$ cat src/rtl/type_rule_cfg_writer.sv
// Builds type_rule_t records from a 32-bit cfg word stream and drives the rule table write port.
// Optional read-back shadow of the rule table is enabled by defining TYPE_RULE_SHADOW_EN.
package parser_pkg;
    typedef struct packed {
        logic        typeRule_valid;
        logic [15:0] key_value;
        logic [15:0] key_mask;
        logic [7:0]  next_type;
        logic [7:0]  hdr_len;
    } type_rule_t;
endpackage

module type_rule_cfg_writer
    import parser_pkg::*;
#(
    parameter int IDX_W    = 8,
    parameter int RULE_NUM = 16
) (
    input  logic                i_clk,
    input  logic                i_rst,
    input  logic                i_cfg_valid,
    output logic                o_cfg_ready,
    input  logic [31:0]         i_cfg_data,
    input  logic                i_cfg_last,
    output logic [RULE_NUM-1:0] o_rule_wren,
    output type_rule_t          o_type_rule,
    output logic                o_busy,
`ifdef TYPE_RULE_SHADOW_EN
    output logic                o_rd_valid,
    input  logic                i_rd_ready,
    output logic [31:0]         o_rd_data,
    output logic                o_rd_last,
`endif
    output logic                o_err
);

    localparam int CFG_W  = 32;
    localparam int RULE_W = $bits(type_rule_t);
    localparam int WORDS  = (RULE_W + CFG_W - 1) / CFG_W;
    localparam int CNT_W  = (WORDS > 1) ? $clog2(WORDS) : 1;
    localparam int CLR_W  = (RULE_NUM > 1) ? $clog2(RULE_NUM) : 1;

    localparam logic [CNT_W-1:0]    LAST_WORD  = CNT_W'(WORDS - 1);
    localparam logic [CLR_W-1:0]    LAST_RULE  = CLR_W'(RULE_NUM - 1);
    localparam logic [IDX_W:0]      RULE_NUM_W = (IDX_W + 1)'(RULE_NUM);
    localparam logic [RULE_NUM-1:0] ONE_HOT0   = RULE_NUM'(1);

    localparam logic [3:0] OP_WRITE  = 4'd1;
    localparam logic [3:0] OP_INVAL  = 4'd2;
    localparam logic [3:0] OP_CLRALL = 4'd3;
`ifdef TYPE_RULE_SHADOW_EN
    localparam logic [3:0] OP_READ   = 4'd4;
`endif

    typedef enum logic [2:0] {
        ST_IDLE,
        ST_COLLECT,
        ST_DRAIN,
        ST_COMMIT,
        ST_CLEAR,
        ST_RD_FETCH,
        ST_RD_STREAM
    } state_t;

    state_t                   state_reg;
    logic [CNT_W-1:0]         wcnt_reg;
    logic [CLR_W-1:0]         clr_cnt_reg;
    logic [IDX_W-1:0]         idx_reg;
    logic                     idx_bad_reg;
    logic [WORDS*CFG_W-1:0]   payload_reg;
    logic [RULE_NUM-1:0]      wren_reg;
    type_rule_t               rule_reg;
    logic                     err_reg;

    logic                     cfg_ready;
    logic                     cfg_fire;
    logic [3:0]               hdr_op;
    logic [IDX_W-1:0]         hdr_idx;
    logic                     hdr_idx_bad;
    logic [WORDS*CFG_W-1:0]   asm_vec;

    assign cfg_ready   = (state_reg == ST_IDLE) || (state_reg == ST_COLLECT) ||
                         (state_reg == ST_DRAIN);
    assign cfg_fire    = i_cfg_valid && cfg_ready;
    assign hdr_op      = i_cfg_data[31:28];
    assign hdr_idx     = i_cfg_data[IDX_W-1:0];
    assign hdr_idx_bad = ({1'b0, hdr_idx} >= RULE_NUM_W);

    // Incoming word is spliced into its slot so the final word can commit on the same edge.
    genvar gi;
    generate
        for (gi = 0; gi < WORDS; gi++) begin : g_asm
            assign asm_vec[gi*CFG_W +: CFG_W] = (wcnt_reg == CNT_W'(gi)) ? i_cfg_data
                                              : payload_reg[gi*CFG_W +: CFG_W];
        end
    endgenerate

`ifdef TYPE_RULE_SHADOW_EN
    type_rule_t               shadow_mem [RULE_NUM];
    logic [RULE_NUM-1:0]      shadow_vld_reg;
    type_rule_t               rd_rule_reg;
    logic                     rd_hit_reg;
    logic                     rd_valid_reg;
    logic [CNT_W-1:0]         rd_cnt_reg;
    logic                     shadow_we;
    logic [CLR_W-1:0]         shadow_waddr;
    logic [WORDS*CFG_W-1:0]   rd_pad;
    logic [CFG_W-1:0]         rd_words [WORDS];

    assign shadow_we    = ((state_reg == ST_COMMIT) && (|wren_reg)) || (state_reg == ST_CLEAR);
    assign shadow_waddr = (state_reg == ST_CLEAR) ? clr_cnt_reg : idx_reg[CLR_W-1:0];

    // RAM body carries no reset; the valid vector makes never-written entries read as zero.
    always_ff @(posedge i_clk) begin
        if (shadow_we) begin
            shadow_mem[shadow_waddr] <= rule_reg;
        end
        if (state_reg == ST_RD_FETCH) begin
            rd_rule_reg <= shadow_mem[idx_reg[CLR_W-1:0]];
        end
    end

    always_comb begin
        rd_pad = '0;
        if (rd_hit_reg) begin
            rd_pad[RULE_W-1:0] = rd_rule_reg;
        end
    end

    generate
        for (gi = 0; gi < WORDS; gi++) begin : g_rd
            assign rd_words[gi] = rd_pad[gi*CFG_W +: CFG_W];
        end
    endgenerate

    assign o_rd_valid = rd_valid_reg;
    assign o_rd_data  = rd_words[rd_cnt_reg];
    assign o_rd_last  = rd_valid_reg && (rd_cnt_reg == LAST_WORD);
`endif

    always_ff @(posedge i_clk) begin
        if (i_rst) begin
            state_reg   <= ST_IDLE;
            wcnt_reg    <= '0;
            clr_cnt_reg <= '0;
            idx_reg     <= '0;
            idx_bad_reg <= 1'b0;
            payload_reg <= '0;
            wren_reg    <= '0;
            rule_reg    <= '0;
            err_reg     <= 1'b0;
`ifdef TYPE_RULE_SHADOW_EN
            shadow_vld_reg <= '0;
            rd_hit_reg     <= 1'b0;
            rd_valid_reg   <= 1'b0;
            rd_cnt_reg     <= '0;
`endif
        end else begin
            wren_reg <= '0;
            err_reg  <= 1'b0;
            case (state_reg)
                ST_IDLE: begin
                    if (cfg_fire) begin
                        idx_reg     <= hdr_idx;
                        idx_bad_reg <= hdr_idx_bad;
                        wcnt_reg    <= '0;
                        case (hdr_op)
                            OP_WRITE: begin
                                if (i_cfg_last) begin
                                    err_reg <= 1'b1;
                                end else begin
                                    state_reg <= ST_COLLECT;
                                end
                            end
                            OP_INVAL: begin
                                if (!i_cfg_last) begin
                                    state_reg <= ST_DRAIN;
                                end else if (hdr_idx_bad) begin
                                    err_reg <= 1'b1;
                                end else begin
                                    state_reg <= ST_COMMIT;
                                    wren_reg  <= ONE_HOT0 << hdr_idx;
                                    rule_reg  <= '0;
                                end
                            end
                            OP_CLRALL: begin
                                if (!i_cfg_last) begin
                                    state_reg <= ST_DRAIN;
                                end else begin
                                    state_reg   <= ST_CLEAR;
                                    clr_cnt_reg <= '0;
                                    wren_reg    <= ONE_HOT0;
                                    rule_reg    <= '0;
                                end
                            end
`ifdef TYPE_RULE_SHADOW_EN
                            OP_READ: begin
                                if (!i_cfg_last) begin
                                    state_reg <= ST_DRAIN;
                                end else if (hdr_idx_bad) begin
                                    err_reg <= 1'b1;
                                end else begin
                                    state_reg <= ST_RD_FETCH;
                                end
                            end
`endif
                            default: err_reg <= 1'b1;
                        endcase
                    end
                end
                ST_COLLECT: begin
                    if (cfg_fire) begin
                        payload_reg <= asm_vec;
                        if (wcnt_reg == LAST_WORD) begin
                            if (!i_cfg_last) begin
                                state_reg <= ST_DRAIN;
                            end else if (idx_bad_reg) begin
                                state_reg <= ST_IDLE;
                                err_reg   <= 1'b1;
                            end else begin
                                state_reg <= ST_COMMIT;
                                wren_reg  <= ONE_HOT0 << idx_reg;
                                rule_reg  <= asm_vec[RULE_W-1:0];
                            end
                        end else if (i_cfg_last) begin
                            state_reg <= ST_IDLE;
                            err_reg   <= 1'b1;
                        end else begin
                            wcnt_reg <= wcnt_reg + 1'b1;
                        end
                    end
                end
                ST_DRAIN: begin
                    if (cfg_fire && i_cfg_last) begin
                        state_reg <= ST_IDLE;
                        err_reg   <= 1'b1;
                    end
                end
                ST_COMMIT: begin
                    state_reg <= ST_IDLE;
                end
                // The closing COMMIT pass (no strobe) keeps ready low one cycle past the sweep.
                ST_CLEAR: begin
                    if (clr_cnt_reg == LAST_RULE) begin
                        state_reg <= ST_COMMIT;
                    end else begin
                        clr_cnt_reg <= clr_cnt_reg + 1'b1;
                        wren_reg    <= wren_reg << 1;
                    end
                end
`ifdef TYPE_RULE_SHADOW_EN
                ST_RD_FETCH: begin
                    rd_hit_reg   <= shadow_vld_reg[idx_reg[CLR_W-1:0]];
                    rd_valid_reg <= 1'b1;
                    rd_cnt_reg   <= '0;
                    state_reg    <= ST_RD_STREAM;
                end
                ST_RD_STREAM: begin
                    if (i_rd_ready) begin
                        if (rd_cnt_reg == LAST_WORD) begin
                            rd_valid_reg <= 1'b0;
                            state_reg    <= ST_IDLE;
                        end else begin
                            rd_cnt_reg <= rd_cnt_reg + 1'b1;
                        end
                    end
                end
`endif
                default: state_reg <= ST_IDLE;
            endcase
`ifdef TYPE_RULE_SHADOW_EN
            if (shadow_we) begin
                shadow_vld_reg[shadow_waddr] <= 1'b1;
            end
`endif
        end
    end

    assign o_cfg_ready = cfg_ready;
    assign o_rule_wren = wren_reg;
    assign o_type_rule = rule_reg;
    assign o_busy      = (state_reg != ST_IDLE);
    assign o_err       = err_reg;

endmodule

$ cat config.mk
export PLATFORM = asap7
export DESIGN_NAME = type_rule_cfg_writer
export DESIGN_NICKNAME = d
export VERILOG_FILES = /design/src/rtl/type_rule_cfg_writer.sv
export SDC_FILE = /design/constraint.sdc
export NUM_CORES = 1
export LEC_CHECK = 0
export ABC_AREA = 1
export ABC_CLOCK_PERIOD_IN_PS = 550
export BUFFER_PORTS_ARGS = -buffer_cell BUFx4_ASAP7_75t_R
export CAP_MARGIN = 10
export CORE_MARGIN = 1.2
export CORE_UTILIZATION = 64
export CORNER = TC
export DETAILED_ROUTE_END_ITERATION = 10
export GPL_ROUTABILITY_DRIVEN = 1
export PLACE_DENSITY_LB_ADDON = 0.3
export SYNTH_ARGS = -nofsm -noshare
export SYNTH_HDL_FRONTEND = slang
export SYNTH_SLANG_ARGS = --single-unit
$ cat constraint.sdc
# times in ps, capacitances in fF
create_clock -name i_clk -period 550 [get_ports i_clk]
set_clock_uncertainty 5 [all_clocks]
set_input_delay 55 -clock i_clk [delete_from_list [all_inputs] [get_ports i_clk]]
set_output_delay 55 -clock i_clk [all_outputs]
set_load 0.5 [all_outputs]
==> results of run 1 <==
logic make-up (layout without fill, tap and decap cells):
family	Yosys count	count (layout)	synth area share, %
compound gates	273	273	28.4
xor+xnor	1	1	0.138
buf+inv	224	292	11.1
flops	132	132	33.2
simple gates	294	294	27.2
worst register-to-register path: stages (launching register included):
cell	delay (ps)
DFFHQNx3	72
INVx2	56
NAND2x1	25
NOR2x1	31
OAI21x1	15
INVx1	18
NAND2x2	13
INVx3	52
BUFx6f	71
NAND3x1	27
AOI21x1	15
synthesized netlist by cell type:
| master | count | area share [%] |
|---|---|---|
| NAND2x2 | 2 | 0.25 |
| NAND2x1 | 29 | 2.2 |
| OR3x1 | 3 | 0.23 |
| AOI211x1 | 25 | 3.8 |
| BUFx5 | 1 | 0.10 |
| BUFx3 | 7 | 0.53 |
| AO22x1 | 49 | 5.5 |
| BUFx6f | 6 | 0.75 |
| INVx2 | 4 | 0.20 |
| AND4x1 | 11 | 0.97 |
| OAI21x1 | 61 | 6.1 |
| NOR3x1 | 5 | 0.69 |
| INVx1 | 144 | 5.4 |
| NOR2x1 | 90 | 6.8 |
| AND3x1 | 6 | 0.45 |
| DFFHQNx1 | 132 | 33 |
| OA21x2 | 8 | 0.70 |
| NAND3x2 | 1 | 0.25 |
| AO21x1 | 32 | 2.4 |
| XOR2x2 | 1 | 0.14 |
| BUFx4f | 1 | 0.10 |
| NAND3x1 | 69 | 9.5 |
| AND2x2 | 78 | 5.9 |
| BUFx2 | 59 | 3.7 |
| INVx3 | 1 | 0.063 |
| AOI21x1 | 95 | 9.5 |
| OA211x2 | 3 | 0.30 |
| BUFx12f | 1 | 0.23 |
stage by stage:
stage,worst slack (ps),utilization (%)
after floorplan,248,-
after global placement,146,70.1
after detailed placement,143,70.1
after CTS,141,73.4
after global routing,118,73.4
final,130,73.4
metal layers:
layer / GRT usage (%) / up-vias
M7: 0 / -
M6: 0 / 0
M5: 2.71 / 0
M4: 3.53 / 74
M3: 22.5 / 463
M2: 25.0 / 4258
M1: - / 3124
final timing paths:
| path | cells past startpoint | slack [ps] | startpoint | endpoint |
|---|---|---|---|---|
| worst min register to register | 1 | 48 | idx_reg[5] | idx_reg[5] |
| worst max register to register | 10 | 130 | wcnt_reg | o_type_rule[25] |
| worst max-delay path | 10 | 130 | wcnt_reg | o_type_rule[25] |
| worst min-delay path | 2 | 9 | i_cfg_data[1] | idx_reg[1] |
cells in the final DEF (no fill, tap or decap):
master / n
NAND2x1: 29
AND2x2: 78
AND4x1: 11
AO21x1: 32
BUFx2: 1
OAI21x1: 61
DFFHQNx1: 131
BUFx3: 5
DFFHQNx3: 1
INVx3: 4
OA21x2: 8
NAND3x1: 69
NAND2x2: 2
XOR2x2: 1
NOR3x1: 5
AOI211x1: 25
BUFx24: 1
AOI21x1: 95
BUFx4: 104
NAND3x2: 1
OA211x2: 3
BUFx6f: 3
OR3x1: 3
NOR2x1: 90
BUFx10: 24
AND3x1: 6
AO22x1: 49
INVx2: 4
INVx1: 143
BUFx4f: 3
cell type report:
class	instances	area (µm²)
Clock buffer	30	5.86
Clock inverter	2	0.146
Fill cell	872	47.0
Inverter	149	6.63
Multi-Input combinational cell	568	64.7
Sequential cell	132	38.5
Tap cell	98	2.86
Timing Repair Buffer	111	11.4
power by group through the flow:
stage,clock network (mW),registers [mW],logic [mW]
final,0.333,0.305,0.144
after global routing,0.343,0.305,0.149
after CTS,0.334,0.305,0.143
after detailed placement,0,0.314,0.142
after global placement,0,0.314,0.142
after floorplan,0,0.312,0.135
==> summary.txt, run 1 <==
Cell Rows: 49
Setup Buffers After CTS: 0
IO Port Bufs: 103
Max Used Layer: M5
CP Capture Type: flop
cts bufs inserted: 17
post-synth cell types: 28
crit-path leading delay family: buffers and inverters
Placeable Area: 177 µm²
share of cells above drive strength 1: 24.5%
crit path DAT: 479 ps
Synthesis Warnings: 1
clock share of power: 42.6%
post_cts resized: 0
run status: finished clean
achievable clock frequency: 2380 MHz
synthesized flop and latch total: 132
first-pass GRT wire length: 3590 µm
final wirelength: 2220 µm
initial core utilization: 65.5%
hold buffer count at CTS: 0
static leakage: 118 nW
DR WL M3: 1100 µm
Period minus WS final: 420 ps
Min Hold Slack: 8.54 ps
WP data required: 610 ps
Post-Syn Area: 116 µm²
max-cap violations: 0
Power Density: 6000 nW/µm²
DR vias: 7919
cell internal pwr: 0.557 mW
Starting DRT DRC Count: 192
total grt overflow: 0
Sequential Power Share: 39.1%
worst skew pair latency: 83 ps
CTS tree: done
Tot Pwr: 0.781 mW
relative slew slack: 30.3%
final setup fails: 0
startpoint class of the critical path: flop
critical path type: reg2reg
Hold Path Class: in2reg
M2 Wirelength: 818 µm
Syn Inst Count: 924
fin nets: 1015
post-route insts no fill: 1090
Area Growth Syn to Fin: 12.1%
Die W: 15.9 µm
period utilization: 76.3%
Max Root-Sink Buffers: 2
post-route ant nets: 0
DRC: 0
Pre-Repair DR Iteration Count: 3
CP peak stage delay: 72 ps
vias per cell: 7.27
Max Slew Vio Count: 0
Root Buffer: BUFx4
die area: 252 µm²
WL/cell: 2.03 µm
ordered cell list for the critical path: INVx2, NAND2x1, NOR2x1, OAI21x1, INVx1, NAND2x2, INVx3, BUFx6f, NAND3x1, AOI21x1
antenna cells: 0
Fin. Hold Viols: 0
Max FO, Critical Path: 26
sequential share of the synthesized area: 33.2%
Combinational Power Share: 18.4%
Area after DPL: 124 µm²
Net Sw Frac: 28.7%
CP max stage cell: DFFHQNx3
M4 wire len: 234 µm
# clock sinks: 132
Mapped Nets: 960
H-tree levels: 4
vias in the first global route: 7475
Global Route Usage Sum: 11.1%
largest net degree at the start of global routing: 80
placed insts: 1058
VDD IR max: 2580 µV
die height: 15.9 µm
GPL Wtd Cong: 0.561
Final Cell Area: 130 µm²
setup TNS: 0 ps
P_sw: 0.225 mW
DP HPWL: 1470 µm
syn_area_per_cell: 0.126 µm²
worst path bufs/invs: 4
Worst-Margin Slew: 223 ps
Worst-path clk slew: 15 ps
RSZ-0062 raised after global routing: no
Ports: 104
No activity file was read; power rests on OpenSTA's default activity.
==> run 2: changes to the inputs <==
--- a/config.mk
+++ b/config.mk
@@ -6,11 +6,11 @@
 export NUM_CORES = 1
 export LEC_CHECK = 0
 export ABC_AREA = 1
-export ABC_CLOCK_PERIOD_IN_PS = 550
+export ABC_CLOCK_PERIOD_IN_PS = 440
 export BUFFER_PORTS_ARGS = -buffer_cell BUFx4_ASAP7_75t_R
 export CAP_MARGIN = 10
 export CORE_MARGIN = 1.2
-export CORE_UTILIZATION = 64
+export CORE_UTILIZATION = 60
 export CORNER = TC
 export DETAILED_ROUTE_END_ITERATION = 10
 export GPL_ROUTABILITY_DRIVEN = 1
==> constraint.sdc (replaced) <==
# times in ps, capacitances in fF
create_clock -name i_clk -period 440 [get_ports i_clk]
set_clock_uncertainty 5 [all_clocks]
set_input_delay 44 -clock i_clk [delete_from_list [all_inputs] [get_ports i_clk]]
set_output_delay 44 -clock i_clk [all_outputs]
set_load 0.5 [all_outputs]
==> run 2 against run 1 <==
Via count shrank 0.72%. Global-route usage shrank 0.91 points. Critical path type unchanged. First-iteration DRC count shrank 19%. Critical endpoint is now o_type_rule[36]. Sequential share of layout area is essentially flat. Die area grew 5.6%. Core utilization shrank 3.6 points. Power grew 18%. Worst setup slack lost 93 ps. Wire length shrank 2.0%.
==> summary.txt, run 2 (synthesis results as in run 1) <==
run status: finished clean
Max Slew Vio Count: 0
GPL Wtd Cong: 0.578
Worst-Margin Slew: 279 ps
cts bufs inserted: 17
DR vias: 7862
crit path DAT: 464 ps
Root Buffer: BUFx4
share of cells above drive strength 1: 25.3%
Area after DPL: 125 µm²
Worst-path clk slew: 15 ps
Period minus WS final: 402 ps
commonest non-fill, non-tap cell in the layout: INVx1
Tot Pwr: 0.919 mW
fin nets: 1028
antenna cells: 0
vias in the first global route: 7292
Max FO, Critical Path: 49
RSZ-0062 raised after global routing: no
final setup fails: 0
fin util: 69.8%
period utilization: 91.4%
post-route insts no fill: 1103
post_cts resized: 0
Max Root-Sink Buffers: 2
Min Hold Slack: 2.24 ps
Final Cell Area: 130 µm²
Multi-input gate area: 64.7 µm²
worst skew pair latency: 88 ps
post-route ant nets: 0
Area Growth Syn to Fin: 12.3%
first-pass GRT wire length: 3520 µm
total grt overflow: 0
static leakage: 119 nW
initial core utilization: 62.2%
Hold Path Class: in2reg
setup TNS: 0 ps
achievable clock frequency: 2490 MHz
M4 wire len: 220 µm
Starting DRT DRC Count: 156
DP HPWL: 1520 µm
FF/Latch Area: 38.5 µm²
# clock sinks: 132
H-tree levels: 4
Die W: 16.3 µm
M2 Wirelength: 830 µm
largest net degree at the start of global routing: 80
IO Port Bufs: 103
final wirelength: 2170 µm
DR WL M3: 1050 µm
max-cap violations: 0
r2r setup slk: 38 ps
most frequent cells in the layout: INVx1 (143), DFFHQNx1 (131), BUFx4 (104)
Max Used Layer: M5
WL/cell: 1.97 µm
startpoint class of the critical path: flop
Placeable Area: 187 µm²
relative slew slack: 12.9%
die height: 16.3 µm
DRC: 0
critical path type: reg2reg
Fin. Hold Viols: 0
Final WS setup: 37.7 ps
CP Capture Type: flop
Ports: 104
Global Route Usage Sum: 10.1%
VDD IR max: 3100 µV
pre-CTS setup slack: 65.6 ps
die area: 266 µm²
CTS tree: done
Cell Rows: 50
vias per cell: 7.13
fillers: 973
Pre-Repair DR Iteration Count: 4
placed insts: 1069
Setup Buffers After CTS: 0
WP data required: 502 ps
Power Density: 7050 nW/µm²
[run 2: final timing paths]
path	depth (start not counted)	endpoint	start
worst max-delay path	8	o_type_rule[36]	state_reg[1]
worst min-delay path	4	o_rule_wren[0]	i_cfg_data[2]
worst max register to register	8	o_type_rule[36]	state_reg[1]
worst min register to register	1	idx_reg[5]	idx_reg[5]
[run 2: report_power, final]
part | internal [mW] | total [mW] | switching (mW)
Sequential | 0.373 | 0.381 | 0.00824
Combinational | 0.0547 | 0.184 | 0.129
Clock | 0.219 | 0.354 | 0.135
Total | 0.647 | 0.919 | 0.272
[run 2: critical path: stages (launching register included)]
cell	delay, ps
DFFHQNx1	77
NAND2x1	46
NOR2x1	33
OAI21x1	13
INVx1	18
NAND2x2	16
BUFx3	72
OAI21x1	28
AOI21x1	16
[run 2: repair_timing]
action,4_1_cts,5_1_grt
hold buffers,2,2
setup endpoints to repair,0,0
endpoints found under the hold margin,2,2
[run 2: layer usage]
metal	vias up	global-route usage (%)
M1	3148	-
M2	4194	23.5
M3	446	20.2
M4	74	3.04
M5	0	2.69
M6	0	0
M7	-	0
[run 2: layout make-up]
class	instances	area share, %
inverter	149	5.09
multi-input combinational	568	49.7
tap	100	2.24
sequential	132	29.6
timing repair buffer	124	9.65
clock inverter	1	0.0559
clock buffer	29	3.76
==> run 3: changes to the inputs <==
--- a/config.mk
+++ b/config.mk
@@ -5,12 +5,11 @@
 export SDC_FILE = /design/constraint.sdc
 export NUM_CORES = 1
 export LEC_CHECK = 0
-export ABC_AREA = 1
 export ABC_CLOCK_PERIOD_IN_PS = 440
 export BUFFER_PORTS_ARGS = -buffer_cell BUFx4_ASAP7_75t_R
-export CAP_MARGIN = 10
+export CAP_MARGIN = 20
 export CORE_MARGIN = 1.2
-export CORE_UTILIZATION = 60
+export CORE_UTILIZATION = 59
 export CORNER = TC
 export DETAILED_ROUTE_END_ITERATION = 10
 export GPL_ROUTABILITY_DRIVEN = 1
==> run 3 against run 2 <==
Worst setup slack improved by 32 ps. Sequential share of layout area grew 3.1 points. Fmax rose by 8.5%. Highest routed layer unchanged. Critical endpoint is now o_type_rule[30]. First-iteration DRC count rose by 58%. Hold slack better by 5.6 ps. Wire length is 0.60% higher. Critical path type unchanged. Final cell count fell by 5.4%. Global-route usage is 0.86 points higher.
==> summary.txt, run 3 <==
die height: 15.6 µm
post-route ant nets: 0
Combinational Power Share: 13.2%
Synth top area share: 37.3%
Root Buffer: BUFx4
Final WS setup: 69.4 ps
Placeable Area: 171 µm²
total grt overflow: 0
Area Growth Syn to Fin: 14.4%
critical path type: reg2reg
DRC: 0
largest net degree at the start of global routing: 81
cts bufs inserted: 17
# clock sinks: 132
Max Root-Sink Buffers: 2
CP Capture Type: flop
most frequent cells after synthesis: INVx1 (138), DFFHQNx1 (132), AND2x2 (94), NOR2x1 (67), BUFx2 (59)
Area after DPL: 112 µm²
relative slew slack: 38.8%
Min Hold Slack: 7.84 ps
Sequential Power Share: 43.9%
Power Density: 7280 nW/µm²
Mapped Nets: 903
Starting DRT DRC Count: 247
vias in the first global route: 7140
Period minus WS final: 371 ps
Net Sw Frac: 24.3%
GPL Wtd Cong: 0.577
Max FO, Critical Path: 30
worst skew pair latency: 84 ps
post-synth cell types: 36
Async SR Flop Fraction: 0%
final wirelength: 2190 µm
fin nets: 973
Ports: 104
Final Cell Area: 118 µm²
static leakage: 121 nW
Pre-Repair DR Iteration Count: 4
FF/Latch Area: 38.5 µm²
sequential share of the synthesized area: 37.3%
DP HPWL: 1480 µm
crit path DAT: 435 ps
final setup fails: 0
setup TNS: 0 ps
WP data required: 504 ps
post_cts resized: 0
first-pass GRT wire length: 3510 µm
area leader, netlist: DFFHQNx1
CTS tree: done
Worst-Margin Slew: 196 ps
cell with the most instances after synthesis: INVx1
Multi-input gate area: 53.2 µm²
share of cells above drive strength 1: 36.7%
Cell Rows: 48
synthesized flop and latch total: 132
Global Route Usage Sum: 11.0%
Main synth FF type: DFFHQNx1
fillers: 909
Synthesis Warnings: 1
cell internal pwr: 0.650 mW
H-tree levels: 4
largest cells by area after synthesis: DFFHQNx1 (37%), AND2x2 (8.0%), AO22x1 (6.4%)
die area: 244 µm²
RSZ-0062 raised after global routing: no
antenna cells: 0
Post-Syn Area: 103 µm²
hold buffer count at CTS: 2
Max Slew Vio Count: 0
run status: finished clean
Die W: 15.6 µm
VDD IR max: 2570 µV
commonest non-fill, non-tap cell in the layout: INVx1
syn_area_per_cell: 0.119 µm²
period utilization: 84.2%
achievable clock frequency: 2700 MHz
most frequent cells in the layout: INVx1 (136), DFFHQNx1 (132), BUFx4 (104)
Fin. Hold Viols: 0
WL/cell: 2.10 µm
P_sw: 0.208 mW
max-cap violations: 0
DR vias: 7806
Worst-path clk slew: 14 ps
Hold Path Class: in2reg
pre-CTS setup slack: 80.7 ps
vias per cell: 7.48
Syn Inst Count: 867
startpoint class of the critical path: flop
clock share of power: 43.0%
Setup Buffers After CTS: 0
IO Port Bufs: 103
initial core utilization: 60.4%
==> run 3: kinds of logic after synthesis <==
logic type      count (synthesis)  synth area share (%)
simple gates                  312                  27.8
compound gates                214                  23.7
buf+inv                       209                  11.1
flops                         132                  37.3
==> run 3: critical path: stages, from the launching register on <==
cell	delay [ps]
DFFHQNx1	88
AND3x4	46
INVx6	11
OA221x2	61
NAND2x2	59
BUFx6f	40
AO21x1	25
==> run 3: layer usage <==
| metal | GRT usage [%] | vias up | wire, µm |
|---|---|---|---|
| M7 | 0 | - | 0 |
| M6 | 0 | 0 | 0 |
| M5 | 3.41 | 0 | 79 |
| M4 | 3.03 | 94 | 235 |
| M3 | 21.8 | 544 | 1060 |
| M2 | 25.4 | 4103 | 809 |
| M1 | - | 3065 | - |
==> run 3: path summary, 6_finish.rpt <==
path | endpoint | depth (start not counted) | start | slack, ps
worst min-delay path | o_rule_wren[8] | 3 | i_cfg_data[3] | 8
worst min register to register | clr_cnt_reg[3] | 1 | clr_cnt_reg[3] | 54
worst max register to register | o_type_rule[30] | 6 | state_reg[0] | 69
worst max-delay path | o_type_rule[30] | 6 | state_reg[0] | 69
==> run 3: area by class of cell <==
cell class / instances / area share [%]
inverter: 140 / 5.30
clock buffer: 28 / 4.32
clock inverter: 1 / 0.0618
sequential: 132 / 32.6
multi-input combinational: 526 / 45.1
tap: 96 / 2.37
timing repair buffer: 120 / 10.3
==> run 3: power by group through the flow <==
| stage | Combinational, mW | Clock (mW) | Sequential (mW) |
|---|---|---|---|
| 2_1_floorplan | 0.0945 | 0 | 0.385 |
| 5_1_grt | 0.118 | 0.381 | 0.377 |
| 6_report | 0.113 | 0.369 | 0.377 |
| 3_5_place_dp | 0.111 | 0 | 0.387 |
| 4_1_cts | 0.112 | 0.370 | 0.377 |
| 3_3_place_gp | 0.110 | 0 | 0.387 |
==> run 3: stage by stage <==
stage          power (mW)  util, %  std cells
4_1_cts             0.859     69.0       1040
2_1_floorplan       0.480        -        867
3_3_place_gp        0.497     65.9       1009
3_5_place_dp        0.498     65.9       1009
6_report            0.859     69.1       1043
5_1_grt             0.876     69.1       1043
